<file path="config.mk">
export PLATFORM = ihp-sg13g2
export DESIGN_NAME = dispatch_int_stage
export DESIGN_NICKNAME = d
export VERILOG_FILES = /design/src/rtl/dispatch_int_stage.sv
export SDC_FILE = /design/constraint.sdc
export NUM_CORES = 1
export LEC_CHECK = 0
export ABC_AREA = 0
export BUFFER_PORTS_ARGS = -buffer_cell sg13g2_buf_2
export CAP_MARGIN = 5
export CORE_MARGIN = 22
export CORE_UTILIZATION = 25
export DETAILED_ROUTE_END_ITERATION = 8
export SYNTH_ARGS = -nofsm -noshare
export SYNTH_HDL_FRONTEND = slang
export SYNTH_SLANG_ARGS = --single-unit
</file>
<file path="constraint.sdc">
create_clock -name clk -period 5.5 [get_ports clk]
set_input_delay 0.825 -clock clk [delete_from_list [all_inputs] [get_ports clk]]
set_output_delay 0.825 -clock clk [all_outputs]
set_load 0.02 [all_outputs]
</file>
<file path="src/rtl/dispatch_int_stage.sv">
// dispatch_int_stage: FIFO between decode and the integer execution queue.
// Buffers decoded integer instructions, wakes waiting operands from CDB
// broadcasts while they sit in the buffer, and discards everything on a
// taken-branch broadcast.
// Optional build macro CDB_BYPASS_EN: when defined, the head operands are
// forwarded combinationally from a matching CDB broadcast in the same cycle.
module dispatch_int_stage #(
  parameter int DEPTH = 2
) (
  input  logic        clk,
  input  logic        reset,
  input  logic        dec_valid,
  output logic        dec_ready,
  input  logic [2:0]  dec_opcode,
  input  logic [5:0]  dec_rdtag,
  input  logic [5:0]  dec_rstag,
  input  logic [5:0]  dec_rttag,
  input  logic [31:0] dec_rsdata,
  input  logic [31:0] dec_rtdata,
  input  logic        dec_rsvalid,
  input  logic        dec_rtvalid,
  input  logic [5:0]  cdb_tag,
  input  logic [31:0] cdb_data,
  input  logic        cdb_valid,
  input  logic        cdb_branch,
  input  logic        cdb_branch_taken,
  output logic [2:0]  dispatch_opcode,
  output logic [5:0]  dispatch_rdtag,
  output logic [5:0]  dispatch_rstag,
  output logic [5:0]  dispatch_rttag,
  output logic [31:0] dispatch_rsdata,
  output logic [31:0] dispatch_rtdata,
  output logic        dispatch_rsvalid,
  output logic        dispatch_rtvalid,
  output logic        dispatch_en,
  input  logic        dispatch_ready
);

  localparam int PW = (DEPTH > 1) ? $clog2(DEPTH) : 1;
  localparam int CW = $clog2(DEPTH + 1);
  localparam logic [CW-1:0] FULL_CNT = CW'(DEPTH);

  // Entry storage
  logic [2:0]  r_opcode  [DEPTH];
  logic [5:0]  r_rdtag   [DEPTH];
  logic [5:0]  r_rstag   [DEPTH];
  logic [5:0]  r_rttag   [DEPTH];
  logic [31:0] r_rsdata  [DEPTH];
  logic [31:0] r_rtdata  [DEPTH];
  logic        r_rsvalid [DEPTH];
  logic        r_rtvalid [DEPTH];
  logic        r_valid   [DEPTH];

  logic [PW-1:0] r_rptr;
  logic [PW-1:0] r_wptr;
  logic [CW-1:0] r_count;

  logic        w_flush;
  logic        w_push;
  logic        w_pop;
  logic        w_nonempty;
  logic        w_push_rs_hit;
  logic        w_push_rt_hit;
  logic [31:0] w_push_rsdata;
  logic [31:0] w_push_rtdata;

  assign w_flush    = cdb_valid & cdb_branch & cdb_branch_taken;
  assign w_nonempty = (r_count != '0);
  assign dec_ready  = (r_count != FULL_CNT);
  assign dispatch_en = w_nonempty & ~w_flush;
  assign w_push     = dec_valid & dec_ready;
  assign w_pop      = dispatch_en & dispatch_ready;

  // Incoming instruction is checked against the CDB so a same-cycle wakeup is kept
  assign w_push_rs_hit = cdb_valid & ~dec_rsvalid & (dec_rstag == cdb_tag);
  assign w_push_rt_hit = cdb_valid & ~dec_rtvalid & (dec_rttag == cdb_tag);
  assign w_push_rsdata = w_push_rs_hit ? cdb_data : dec_rsdata;
  assign w_push_rtdata = w_push_rt_hit ? cdb_data : dec_rtdata;

  // FIFO state: flush, stored-entry snoop, push write, pop, pointer/count update
  always_ff @(posedge clk or posedge reset) begin
    if (reset) begin
      for (int i = 0; i < DEPTH; i++) begin
        r_opcode[i]  <= 3'd0;
        r_rdtag[i]   <= 6'd0;
        r_rstag[i]   <= 6'd0;
        r_rttag[i]   <= 6'd0;
        r_rsdata[i]  <= 32'd0;
        r_rtdata[i]  <= 32'd0;
        r_rsvalid[i] <= 1'b0;
        r_rtvalid[i] <= 1'b0;
        r_valid[i]   <= 1'b0;
      end
      r_rptr  <= '0;
      r_wptr  <= '0;
      r_count <= '0;
    end else if (w_flush) begin
      for (int i = 0; i < DEPTH; i++) begin
        r_valid[i] <= 1'b0;
      end
      r_rptr  <= '0;
      r_wptr  <= '0;
      r_count <= '0;
    end else begin
      if (cdb_valid) begin
        for (int i = 0; i < DEPTH; i++) begin
          if (r_valid[i] && !r_rsvalid[i] && (r_rstag[i] == cdb_tag)) begin
            r_rsdata[i]  <= cdb_data;
            r_rsvalid[i] <= 1'b1;
          end
          if (r_valid[i] && !r_rtvalid[i] && (r_rttag[i] == cdb_tag)) begin
            r_rtdata[i]  <= cdb_data;
            r_rtvalid[i] <= 1'b1;
          end
        end
      end
      if (w_pop) begin
        r_valid[r_rptr] <= 1'b0;
        r_rptr          <= r_rptr + PW'(1);
      end
      if (w_push) begin
        r_opcode[r_wptr]  <= dec_opcode;
        r_rdtag[r_wptr]   <= dec_rdtag;
        r_rstag[r_wptr]   <= dec_rstag;
        r_rttag[r_wptr]   <= dec_rttag;
        r_rsdata[r_wptr]  <= w_push_rsdata;
        r_rtdata[r_wptr]  <= w_push_rtdata;
        r_rsvalid[r_wptr] <= dec_rsvalid | w_push_rs_hit;
        r_rtvalid[r_wptr] <= dec_rtvalid | w_push_rt_hit;
        r_valid[r_wptr]   <= 1'b1;
        r_wptr            <= r_wptr + PW'(1);
      end
      case ({w_push, w_pop})
        2'b10:   r_count <= r_count + CW'(1);
        2'b01:   r_count <= r_count - CW'(1);
        default: r_count <= r_count;
      endcase
    end
  end

  // Head entry presentation; all fields read as zero when the buffer is empty
  always_comb begin
    dispatch_opcode  = 3'd0;
    dispatch_rdtag   = 6'd0;
    dispatch_rstag   = 6'd0;
    dispatch_rttag   = 6'd0;
    dispatch_rsdata  = 32'd0;
    dispatch_rtdata  = 32'd0;
    dispatch_rsvalid = 1'b0;
    dispatch_rtvalid = 1'b0;
    if (w_nonempty) begin
      dispatch_opcode  = r_opcode[r_rptr];
      dispatch_rdtag   = r_rdtag[r_rptr];
      dispatch_rstag   = r_rstag[r_rptr];
      dispatch_rttag   = r_rttag[r_rptr];
      dispatch_rsdata  = r_rsdata[r_rptr];
      dispatch_rtdata  = r_rtdata[r_rptr];
      dispatch_rsvalid = r_rsvalid[r_rptr];
      dispatch_rtvalid = r_rtvalid[r_rptr];
`ifdef CDB_BYPASS_EN
      // Forward a matching broadcast straight onto a waiting head operand
      if (cdb_valid && !r_rsvalid[r_rptr] && (r_rstag[r_rptr] == cdb_tag)) begin
        dispatch_rsdata  = cdb_data;
        dispatch_rsvalid = 1'b1;
      end else begin
        dispatch_rsdata  = r_rsdata[r_rptr];
      end
      if (cdb_valid && !r_rtvalid[r_rptr] && (r_rttag[r_rptr] == cdb_tag)) begin
        dispatch_rtdata  = cdb_data;
        dispatch_rtvalid = 1'b1;
      end else begin
        dispatch_rtdata  = r_rtdata[r_rptr];
      end
`endif
    end else begin
      dispatch_en_unused_hold();
    end
  end

  function automatic void dispatch_en_unused_hold();
  endfunction

endmodule
</file>
==> results.tsv, run 1 <==
metric	value	unit
Avg Inst Size Synth	20.3	µm²
top-area cell type share of the netlist area	47.1	%
Sink Count	180	
Hold Path Stages	1	
full die area	101000	µm²
Tcrit/Tclk final	53.1	%
CTS Buffer Depth	3	
clock share of power	22.6	%
IO Port Bufs	220	
grt Metal3 use	10.4	%
Total Wirelength	49200	µm
Fillers	4900	
CP endpoint kind	output pin	
Critical Path Start Type	flip-flop	
core area	74300	µm²
Post-CTS Hold Buffers	0	
worst endpoint required time	4680	ps
Seq/Total Area, Yosys	47.1	%
CP max FO	8	
placed cell count	1174	
drt first pass iters	4	
# Taps	0	
Final Setup Violations	0	
Synth area leaders	dfrbpq_1, mux2_1, nand2_1	
share of layout cells above drive strength 1	22.8	%
total grt overflow	0	
Tmin final	2920	ps
Cell Pwr Density	268	nW/µm²
Post-Syn Nets	1054	
Pint	4.26	mW
net switching power	1.60	mW
TritonCTS clock tree	built	
Reg2Reg Setup Slack	3250	ps
Fin. Hold Viols	0	
sum of negative setup slack	0	ps
worst path arrival time	2100	ps
number of synthesized register bits	180	
Synth area leader	dfrbpq_1	
routing usage on Metal2	15.2	%
cell area after synthesis	18700	µm²
Clock transition at path regs	30	ps
cells on worst reg2reg path	8	
CP Class	flip-flop to output pin	
busiest grt layer	Metal2	
pins over their fanout limit	1	
P&R area growth vs syn	16.9	%
Hold Crit Endpoint	r_rsdata[60]	
width of the die	318	µm
vias per cell	6.34	
Final Worst Setup Slack	2580	ps
max-slew violation count	0	
sequential fraction of design power	48.1	%
initial core utilization	25.2	%
Post-Synthesis Cells	922	
post-cts resize count	0	
first-pass GRT wire length	70800	µm
unrepaired setup endpoints after global routing	no	
Metal4 global-route usage	0.210	%
Reg-to-Reg End	r_rtdata[51]	
ANT nets after route	0	
sw frac	27.2	%
status	complete, but fails checks	
failing checks	fanout limit	
Hold Crit Class	flip-flop to flip-flop	
Worst-Margin Slew	391	ps
# DRC	0	
n_diodes	0	
hold path start	r_rsdata[60]	
largest net degree at the start of global routing	17	
Clk Latency, worst-skew pair	380	ps
initial antenna violation count	0	
Setup WS pre-CTS	2680	ps
CTS H-tree lvls	5	
dpl hpwl	39200	µm
Top Ports	221	
Slew headroom	84.4	%
combinational fraction of design power	29.3	%
drt initial violations	369	
Final #Nets	1357	
vias in the first global route	8539	
Max-Cap Viols	0	
Num CTS Buffers	49	
Post-CTS Setup Inserts	0	
Root Buffer	buf_8	
Worst VDD drop	6680	µV
Fmax achieved	342	MHz
yosys warns	1	
Final Skew	4.48	ps
Yosys cell types	30	
Final Wtd Congestion	0.564	
leakage power total	3420	nW
GRT Total Usage	6.33	%
vias post-DR	7831	
DR WL/cell	39.8	µm
Die Y	318	µm
FF-to-FF Start	r_count[0]	
Rows	72	
Final Instance Count excl. Fillers	1235	
[cells in the final DEF, fill, tap and decap left out, drive strengths merged, types with 5 or more instances in the layout]
cell	synthesis	final
xor2	36	36
dfrbpq	180	180
nor4	10	10
inv	7	19
mux2	298	298
nand2	178	178
a21o	5	5
buf	75	376
a21oi	103	103
nor2	5	5
[critical path, stage by stage, from the launching register on]
cell and delay, ps:
dfrbpq_1 270, inv_1 220, buf_1 250, buf_1 210, buf_1 230, buf_1 220
nand2_1 90, a21oi_1 100, buf_2 130
[routing by layer]
metal | wire length, µm | share of wire, % | up-vias
Metal5 | 0 | 0 | -
Metal4 | 912 | 1.9 | 0
Metal3 | 22800 | 46 | 106
Metal2 | 25500 | 52 | 3774
Metal1 | - | - | 3951
[power groups by stage]
stage               Combinational [mW]  Sequential, mW  Clock (mW)
finish                            1.72            2.82        1.32
global route                      1.88            2.87        1.40
CTS                               1.74            2.82        1.35
detailed placement                1.73            2.84           0
global placement                  1.72            2.83           0
floorplan                         1.23            2.77           0
[stage by stage]
stage	power, mW	instance area (µm²)	hold WS [ps]	utilization, %
2_1_floorplan	3.99	18700	285	-
3_3_place_gp	4.55	20300	300	27.3
3_5_place_dp	4.57	20300	303	27.3
4_1_cts	5.91	21900	312	29.4
5_1_grt	6.15	21900	325	29.4
6_report	5.87	21900	315	29.4
[area by class of cell]
class	instances	area, µm²	share of cell area, %
Clock buffer	49	1500	6.87
Clock inverter	12	65.3	0.299
Inverter	7	38.1	0.174
Multi-Input combinational cell	660	8680	39.7
Sequential cell	180	8820	40.3
Timing Repair Buffer	327	2770	12.7
[state kept, by name, summed over array words and instances, names as in the netlist, 6 cells and up]
register / count
r_opcode: 6
r_rstag: 12
r_rsdata: 64
r_rttag: 12
r_rtdata: 64
r_rdtag: 12
[cells in the mapped netlist]
library cell	instances
a21oi_2	4
buf_16	2
xor2_1	36
nand2b_2	1
o21ai_1	4
nor4_2	2
nor4_1	8
nand2_1	178
a21oi_1	99
nand2b_1	3
mux2_1	294
a22oi_1	4
nand3_1	4
nand3b_1	1
buf_2	6
nor2_1	5
buf_1	30
mux2_2	4
buf_4	7
a21o_1	5
and2_1	1
nor3_2	2
xnor2_1	1
or2_1	1
buf_8	30
nor2b_1	1
inv_1	7
dfrbpq_1	180
and3_1	1
nor3_1	1
[worst max-delay path by stage]
stage / startpoint / endpoint / slack (ps) / cells past startpoint
after floorplan: reset / r_count[0] / 1410 / 1
after global placement: dec_valid / r_rtdata[16] / 2760 / 7
after detailed placement: dec_valid / r_rtdata[51] / 2680 / 8
after CTS: r_rptr / dispatch_rsdata[19] / 2430 / 8
after global routing: r_rptr / dispatch_rtdata[18] / 2230 / 8
final: r_rptr / dispatch_rsdata[19] / 2580 / 8
[logic make-up after synthesis]
family | synth area share (%)
multiplexers | 28.9
AO/OA/AOI/OAI | 5.88
buffers and inverters | 6.47
flip-flops | 47.1
AND/OR/NAND/NOR | 8.72
XOR/XNOR | 2.87
No activity file was read; power rests on OpenSTA's default activity.
==> run 2, diff against run 1 <==
ABC_AREA = 1   (was 0)
clock period = 2.4 ns   (was 5.5 ns; I/O delays follow)
==> run 2 against run 1 <==
Effect of this change: highest routed layer is now Metal5; the flow still finishes with violations (fanout limit); clock power increased to 3.2 times the previous value; worst setup slack worse by 2300 ps; sequential share of layout area down 6.5 points; largest power group unchanged.
==> results.tsv, run 2 <==
metric	value	unit	change
Metal4 wire length	2850	µm	+210%
CP endpoint kind	output pin		
Largest regs	r_rsdata x64, r_rtdata x64		
drt first pass iters	4		unchanged
final core occ	30.4	%	+0.98 points
share of layout cells above drive strength 1	20.6	%	-2.2 points
initial core utilization	25.3	%	+0.16 points
# DRC	0		unchanged
Critical Path Start Type	flip-flop		
post-cts resize count	0		unchanged
total grt overflow	0		unchanged
vias post-DR	12800		+63%
failing checks	fanout limit		
Final Setup Violations	0		unchanged
Yosys cell types	28		-6.7%
Fmax achieved	462	MHz	
sum of negative setup slack	0	ps	unchanged
P&R area growth vs syn	20.1	%	
dpl hpwl	55500	µm	+41%
placed cell count	1899		+62%
Hold Path Stages	3		+2
cell area after synthesis	21700	µm²	+16%
Metal3 wire length	32300	µm	+42%
initial antenna violation count	0		unchanged
largest net degree at the start of global routing	17		unchanged
CTS Buffer Depth	3		unchanged
Top Ports	221		unchanged
Sink Count	180		unchanged
GRT Total Usage	7.66	%	+1.3 points
overall power	16.7	mW	+180%
Post-CTS Setup Inserts	0		unchanged
Hold Crit Class	primary input to flip-flop		
DR WL/cell	35.3	µm	-11%
CTS H-tree lvls	5		unchanged
pins over their fanout limit	1		unchanged
ANT nets after route	0		unchanged
number of synthesized register bits	180		unchanged
worst path arrival time	1810	ps	-290 ps
Fillers	5825		+19%
Tcrit/Tclk final	90.2	%	
Worst-Margin Slew	388	ps	-2.86 ps
yosys warns	1		unchanged
Post-Synthesis Cells	1591		+73%
Synth Flop Type	dfrbpq_1		
synth cell count leaders	a21oi_1, nand2_1, nand3_1		
Clk Latency, worst-skew pair	300	ps	-80 ps
Final Instance Count excl. Fillers	1960		+59%
Post-Syn Nets	1723		+63%
Final #Nets	2082		+53%
cells on worst reg2reg path	12		+4
unrepaired setup endpoints after global routing	no		
most frequent cell after synthesis	a21oi_1		
Rows	77		+6.9%
first-pass GRT wire length	100000	µm	+41%
Setup WS pre-CTS	338	ps	-2340 ps
core area	85800	µm²	+15%
width of the die	339	µm	+6.7%
Total Wirelength	69100	µm	+41%
leakage power total	3860	nW	+13%
Post-CTS Hold Buffers	0		unchanged
# Taps	0		unchanged
Worst VDD drop	6050	µV	-9.4%
CP Class	flip-flop to output pin		
Metal2 Routed Length	34000	µm	+33%
Synth area leader	dfrbpq_1		
Seq/Total Area, Yosys	40.6	%	-6.5 points
Clock transition at path regs	20	ps	about the same
Final Wtd Congestion	0.552		-2.0%
Synth area leaders	dfrbpq_1, a21oi_1, nand3_1		
full die area	115000	µm²	+14%
Avg Inst Size Synth	13.7	µm²	-33%
Fin. Hold Viols	0		unchanged
drt initial violations	892		+140%
status	complete, but fails checks		
vias per cell	6.52		+2.8%
n_diodes	0		unchanged
commonest non-fill, non-tap cells in the layout	a21oi_1, buf_2, nand2_1, buf_1, nand3_1		
Slew headroom	84.5	%	+0.11 points
TritonCTS clock tree	built		
Max-Cap Viols	0		unchanged
Final Worst Setup Slack	234	ps	-2340 ps
vias in the first global route	12900		+51%
commonest non-fill, non-tap cell in the layout	a21oi_1		
Cell Pwr Density	639	nW/µm²	+140%
worst endpoint required time	2040	ps	-2640 ps
CP max FO	8		unchanged
Num CTS Buffers	49		unchanged
IO Port Bufs	220		unchanged
Root Buffer	buf_16		
max-slew violation count	0		unchanged
Tmin final	2170	ps	
Final Skew	7.07	ps	+2.59 ps
Die Y	339	µm	+6.7%
top-area cell type share of the netlist area	40.6	%	-6.5 points
[run 2: critical path: stages, from the launching register on]
cell and delay, ps:
dfrbpq_1 270, buf_1 240, buf_1 220, buf_1 210
buf_1 210, nand2_1 120, a21oi_1 110, buf_2 120
[run 2: path summary, 6_finish.rpt]
kind,start,to,slack (ps)
setup / recovery,r_rptr,dispatch_rsdata[7],230
hold / removal,dec_opcode[2],r_opcode[5],260
setup reg to reg,r_count[0],r_rsdata[41],510
hold reg to reg,r_rttag[8],r_rttag[8],290
max in group asynchronous,reset,r_rsdata[34],1290
min in group asynchronous,reset,r_rsdata[27],550
[run 2: cells by family after synthesis]
logic type	after synthesis	share of synthesized area [%]
buf+inv	249	10.5
flops	180	40.6
xor+xnor	15	1.00
mux	20	1.67
compound gates	363	16.2
simple gates	764	30.1
[run 2: power by group]
part	switching (mW)	internal (mW)
sequential	0.562	6.03
combinational	3.76	2.12
clock	1.21	2.97
[run 2: cell type report]
class | instances | area (µm²) | share of cell area, %
Clock inverter | 12 | 65.3 | 0.250
Clock buffer | 49 | 2220 | 8.52
Inverter | 107 | 633 | 2.43
Sequential cell | 180 | 8820 | 33.8
Multi-Input combinational cell | 1162 | 10600 | 40.8
Timing Repair Buffer | 450 | 3720 | 14.3
[run 2: metal layers]
metal,part of all wire [%],vias to the layer above,GRT usage (%)
Metal5,0.062,-,0
Metal4,4.1,6,0.213
Metal3,47,445,12.9
Metal2,49,6090,18.0
Metal1,-,6230,-
[run 2: per-stage QoR]
| stage | instance area, µm² | hold slack, ps |
|---|---|---|
| after CTS | 26100 | 213 |
| after detailed placement | 23800 | 283 |
| after global routing | 26100 | 217 |
| after floorplan | 21700 | 268 |
| final | 26100 | 255 |
| after global placement | 23800 | 281 |
==> run 3, diff against run 2 <==
RECOVER_POWER = 50   (was unset)
==> run 3 against run 2 <==
Effect of this change: the flow still finishes with violations (fanout limit); worst hold slack got worse by 1.3 ps; sequential cell count unchanged; maximum frequency increased by 0.15%; wire length about the same; cell count unchanged; power decreased by 0.25%; critical path type is now flip-flop to flip-flop; largest cell class unchanged; highest routed layer unchanged.
==> results.tsv, run 3 (same netlist as run 2, synthesis figures left out) <==
metric	value	unit	change
P&R area growth vs syn	19.9	%	
Final Skew	7.36	ps	+0.289 ps
Worst-Margin Slew	442	ps	+54.0 ps
CP max FO	8		unchanged
# DRC	0		unchanged
vias post-DR	12800		unchanged
drt initial violations	877		-1.7%
Num CTS Buffers	49		unchanged
initial antenna violation count	0		unchanged
Total Wirelength	69200	µm	about the same
Crit path max-delay family	buffers and inverters		
routing usage on Metal2	18.0	%	unchanged
Fillers	5829		+0.069%
drt first pass iters	4		unchanged
failing checks	fanout limit		
cells on worst reg2reg path	10		-2
Tmin final	2160	ps	-3.14 ps
DR WL/cell	35.3	µm	about the same
Metal3 wire length	32200	µm	-0.21%
grt Metal3 use	12.9	%	unchanged
share of layout cells above drive strength 1	19.8	%	-0.82 points
vias in the first global route	12900		unchanged
Final Setup Violations	0		unchanged
Metal2 Routed Length	33800	µm	-0.57%
Largest regs	r_rsdata x64, r_rtdata x64		
CTS Buffer Depth	3		unchanged
Reg-to-Reg End	r_rsdata[21]		
Hold Crit Endpoint	r_opcode[5]		
Fin. Hold Viols	0		unchanged
Rows	77		unchanged
CP Class	flip-flop to flip-flop		
Setup WS pre-CTS	338	ps	unchanged
GRT Total Usage	7.66	%	unchanged
Clk Latency, worst-skew pair	300	ps	about the same
sum of negative setup slack	0	ps	unchanged
Clock transition at path regs	20	ps	about the same
# Taps	0		unchanged
max-slew violation count	0		unchanged
dpl hpwl	55500	µm	unchanged
Die Y	339	µm	unchanged
Slowest-stage cell, CP	nor2_1		
Root Buffer	buf_16		
total grt overflow	0		unchanged
hold path start	dec_opcode[2]		
n_diodes	0		unchanged
Post-CTS Hold Buffers	0		unchanged
Critical Path Start Type	flip-flop		
Hold Path Stages	3		unchanged
post-cts resize count	0		unchanged
CP Buf/Inv Count	5		unchanged
width of the die	339	µm	unchanged
unrepaired setup endpoints after global routing	no		
cell mode on critical path	buf_1		
worst endpoint required time	2570	ps	+530 ps
crit path cell chain	inv_4 > nand2_1 > nand2_1 > nor2_1 > buf_1 > buf_1 > buf_1 > buf_1 > nand3_1 > a21oi_1		
Fmax achieved	462	MHz	+0.15%
Tcrit/Tclk final	90.1	%	-0.13 points
core area	85800	µm²	unchanged
Hold Crit Class	primary input to flip-flop		
ANT nets after route	0		unchanged
Post-CTS Setup Inserts	0		unchanged
Metal4 wire length	3090	µm	+8.3%
initial core utilization	25.3	%	unchanged
FF-to-FF Start	r_count[0]		
Sink Count	180		unchanged
leakage power total	3860	nW	about the same
CTS H-tree lvls	5		unchanged
commonest non-fill, non-tap cell in the layout	a21oi_1		
Metal4 global-route usage	0.213	%	unchanged
Final Wtd Congestion	0.552		unchanged
Max-Cap Viols	0		unchanged
worst path arrival time	2330	ps	+520 ps
Final #Nets	2082		unchanged
commonest non-fill, non-tap cells in the layout	a21oi_1, buf_1, nand2_1, buf_2, nand3_1		
Slew headroom	82.4	%	-2.2 points
CP endpoint kind	flip-flop		
slowest cell delay on critical path	390	ps	+120 ps
full die area	115000	µm²	unchanged
busiest grt layer	Metal2		
IO Port Bufs	220		unchanged
TritonCTS clock tree	built		
status	complete, but fails checks		
Worst VDD drop	6010	µV	-0.62%
Cell Pwr Density	638	nW/µm²	about the same
largest net degree at the start of global routing	17		unchanged
vias per cell	6.52		unchanged
Final Worst Setup Slack	237	ps	+3.14 ps
first-pass GRT wire length	100000	µm	unchanged
pins over their fanout limit	1		unchanged
Top Ports	221		unchanged
Reg2Reg Setup Slack	240	ps	-270 ps
## run 3: changes by cell type in the layout (fill, tap and decap cells not counted)
cell,delta
buf_1,+10
buf_2,-9
nand2_1,+3
nand2_2,-3
inv_1,+2
inv_2,-2
buf_8,-1
nor2_1,+1
nor2_2,-1
## run 3: power by group
part,switching (mW),internal (mW)
Clock,1.21,2.97
Sequential,0.557,6.03
Combinational,3.75,2.10
## run 3: routing by layer
layer,up-vias,part of all wire (%)
Metal1,6232,-
Metal2,6035,49
Metal3,488,47
Metal4,16,4.5
Metal5,-,0.15
## run 3: worst min-delay path: cells and delay by family
| kind | cells | cell delay [ps] |
|---|---|---|
| buffers and inverters | 1 | 60 |
| and+or+nand+nor | 1 | 60 |
| AOI/OAI and AO/OA | 1 | 30 |
## run 3: final cells by class
class / count / area (µm²) / area share [%]
clock inverter: 12 / 65.3 / 0.251
clock buffer: 49 / 2220 / 8.53
inverter: 107 / 630 / 2.42
sequential: 180 / 8820 / 33.9
timing repair buffer: 450 / 3690 / 14.2
multi-input combinational: 1162 / 10600 / 40.8
## run 3: how the worst max path moves through the flow
| stage | end | slack [ps] | cells after the start | from |
|---|---|---|---|---|
| floorplan | r_count[0] | 280 | 1 | reset |
| global placement | r_rsdata[40] | 420 | 9 | cdb_valid |
| detailed placement | r_rsdata[41] | 340 | 9 | cdb_valid |
| CTS | dispatch_rsdata[7] | 180 | 7 | r_rptr |
| global route | dispatch_rsdata[29] | 50 | 6 | r_count[0] |
| finish | r_rsdata[21] | 240 | 10 | r_count[0] |
## run 3: per-stage QoR
| step | util, % | power [mW] | std cells | hold WS, ps | area, µm² |
|---|---|---|---|---|---|
| 6_report | 30.4 | 16.6 | 1960 | 254 | 26000 |
| 3_3_place_gp | 27.8 | 12.4 | 1899 | 281 | 23800 |
| 3_5_place_dp | 27.8 | 12.5 | 1899 | 283 | 23800 |
| 4_1_cts | 30.4 | 16.7 | 1960 | 213 | 26100 |
| 2_1_floorplan | - | 10.1 | 1591 | 268 | 21700 |
| 5_1_grt | 30.4 | 17.5 | 1960 | 217 | 26000 |
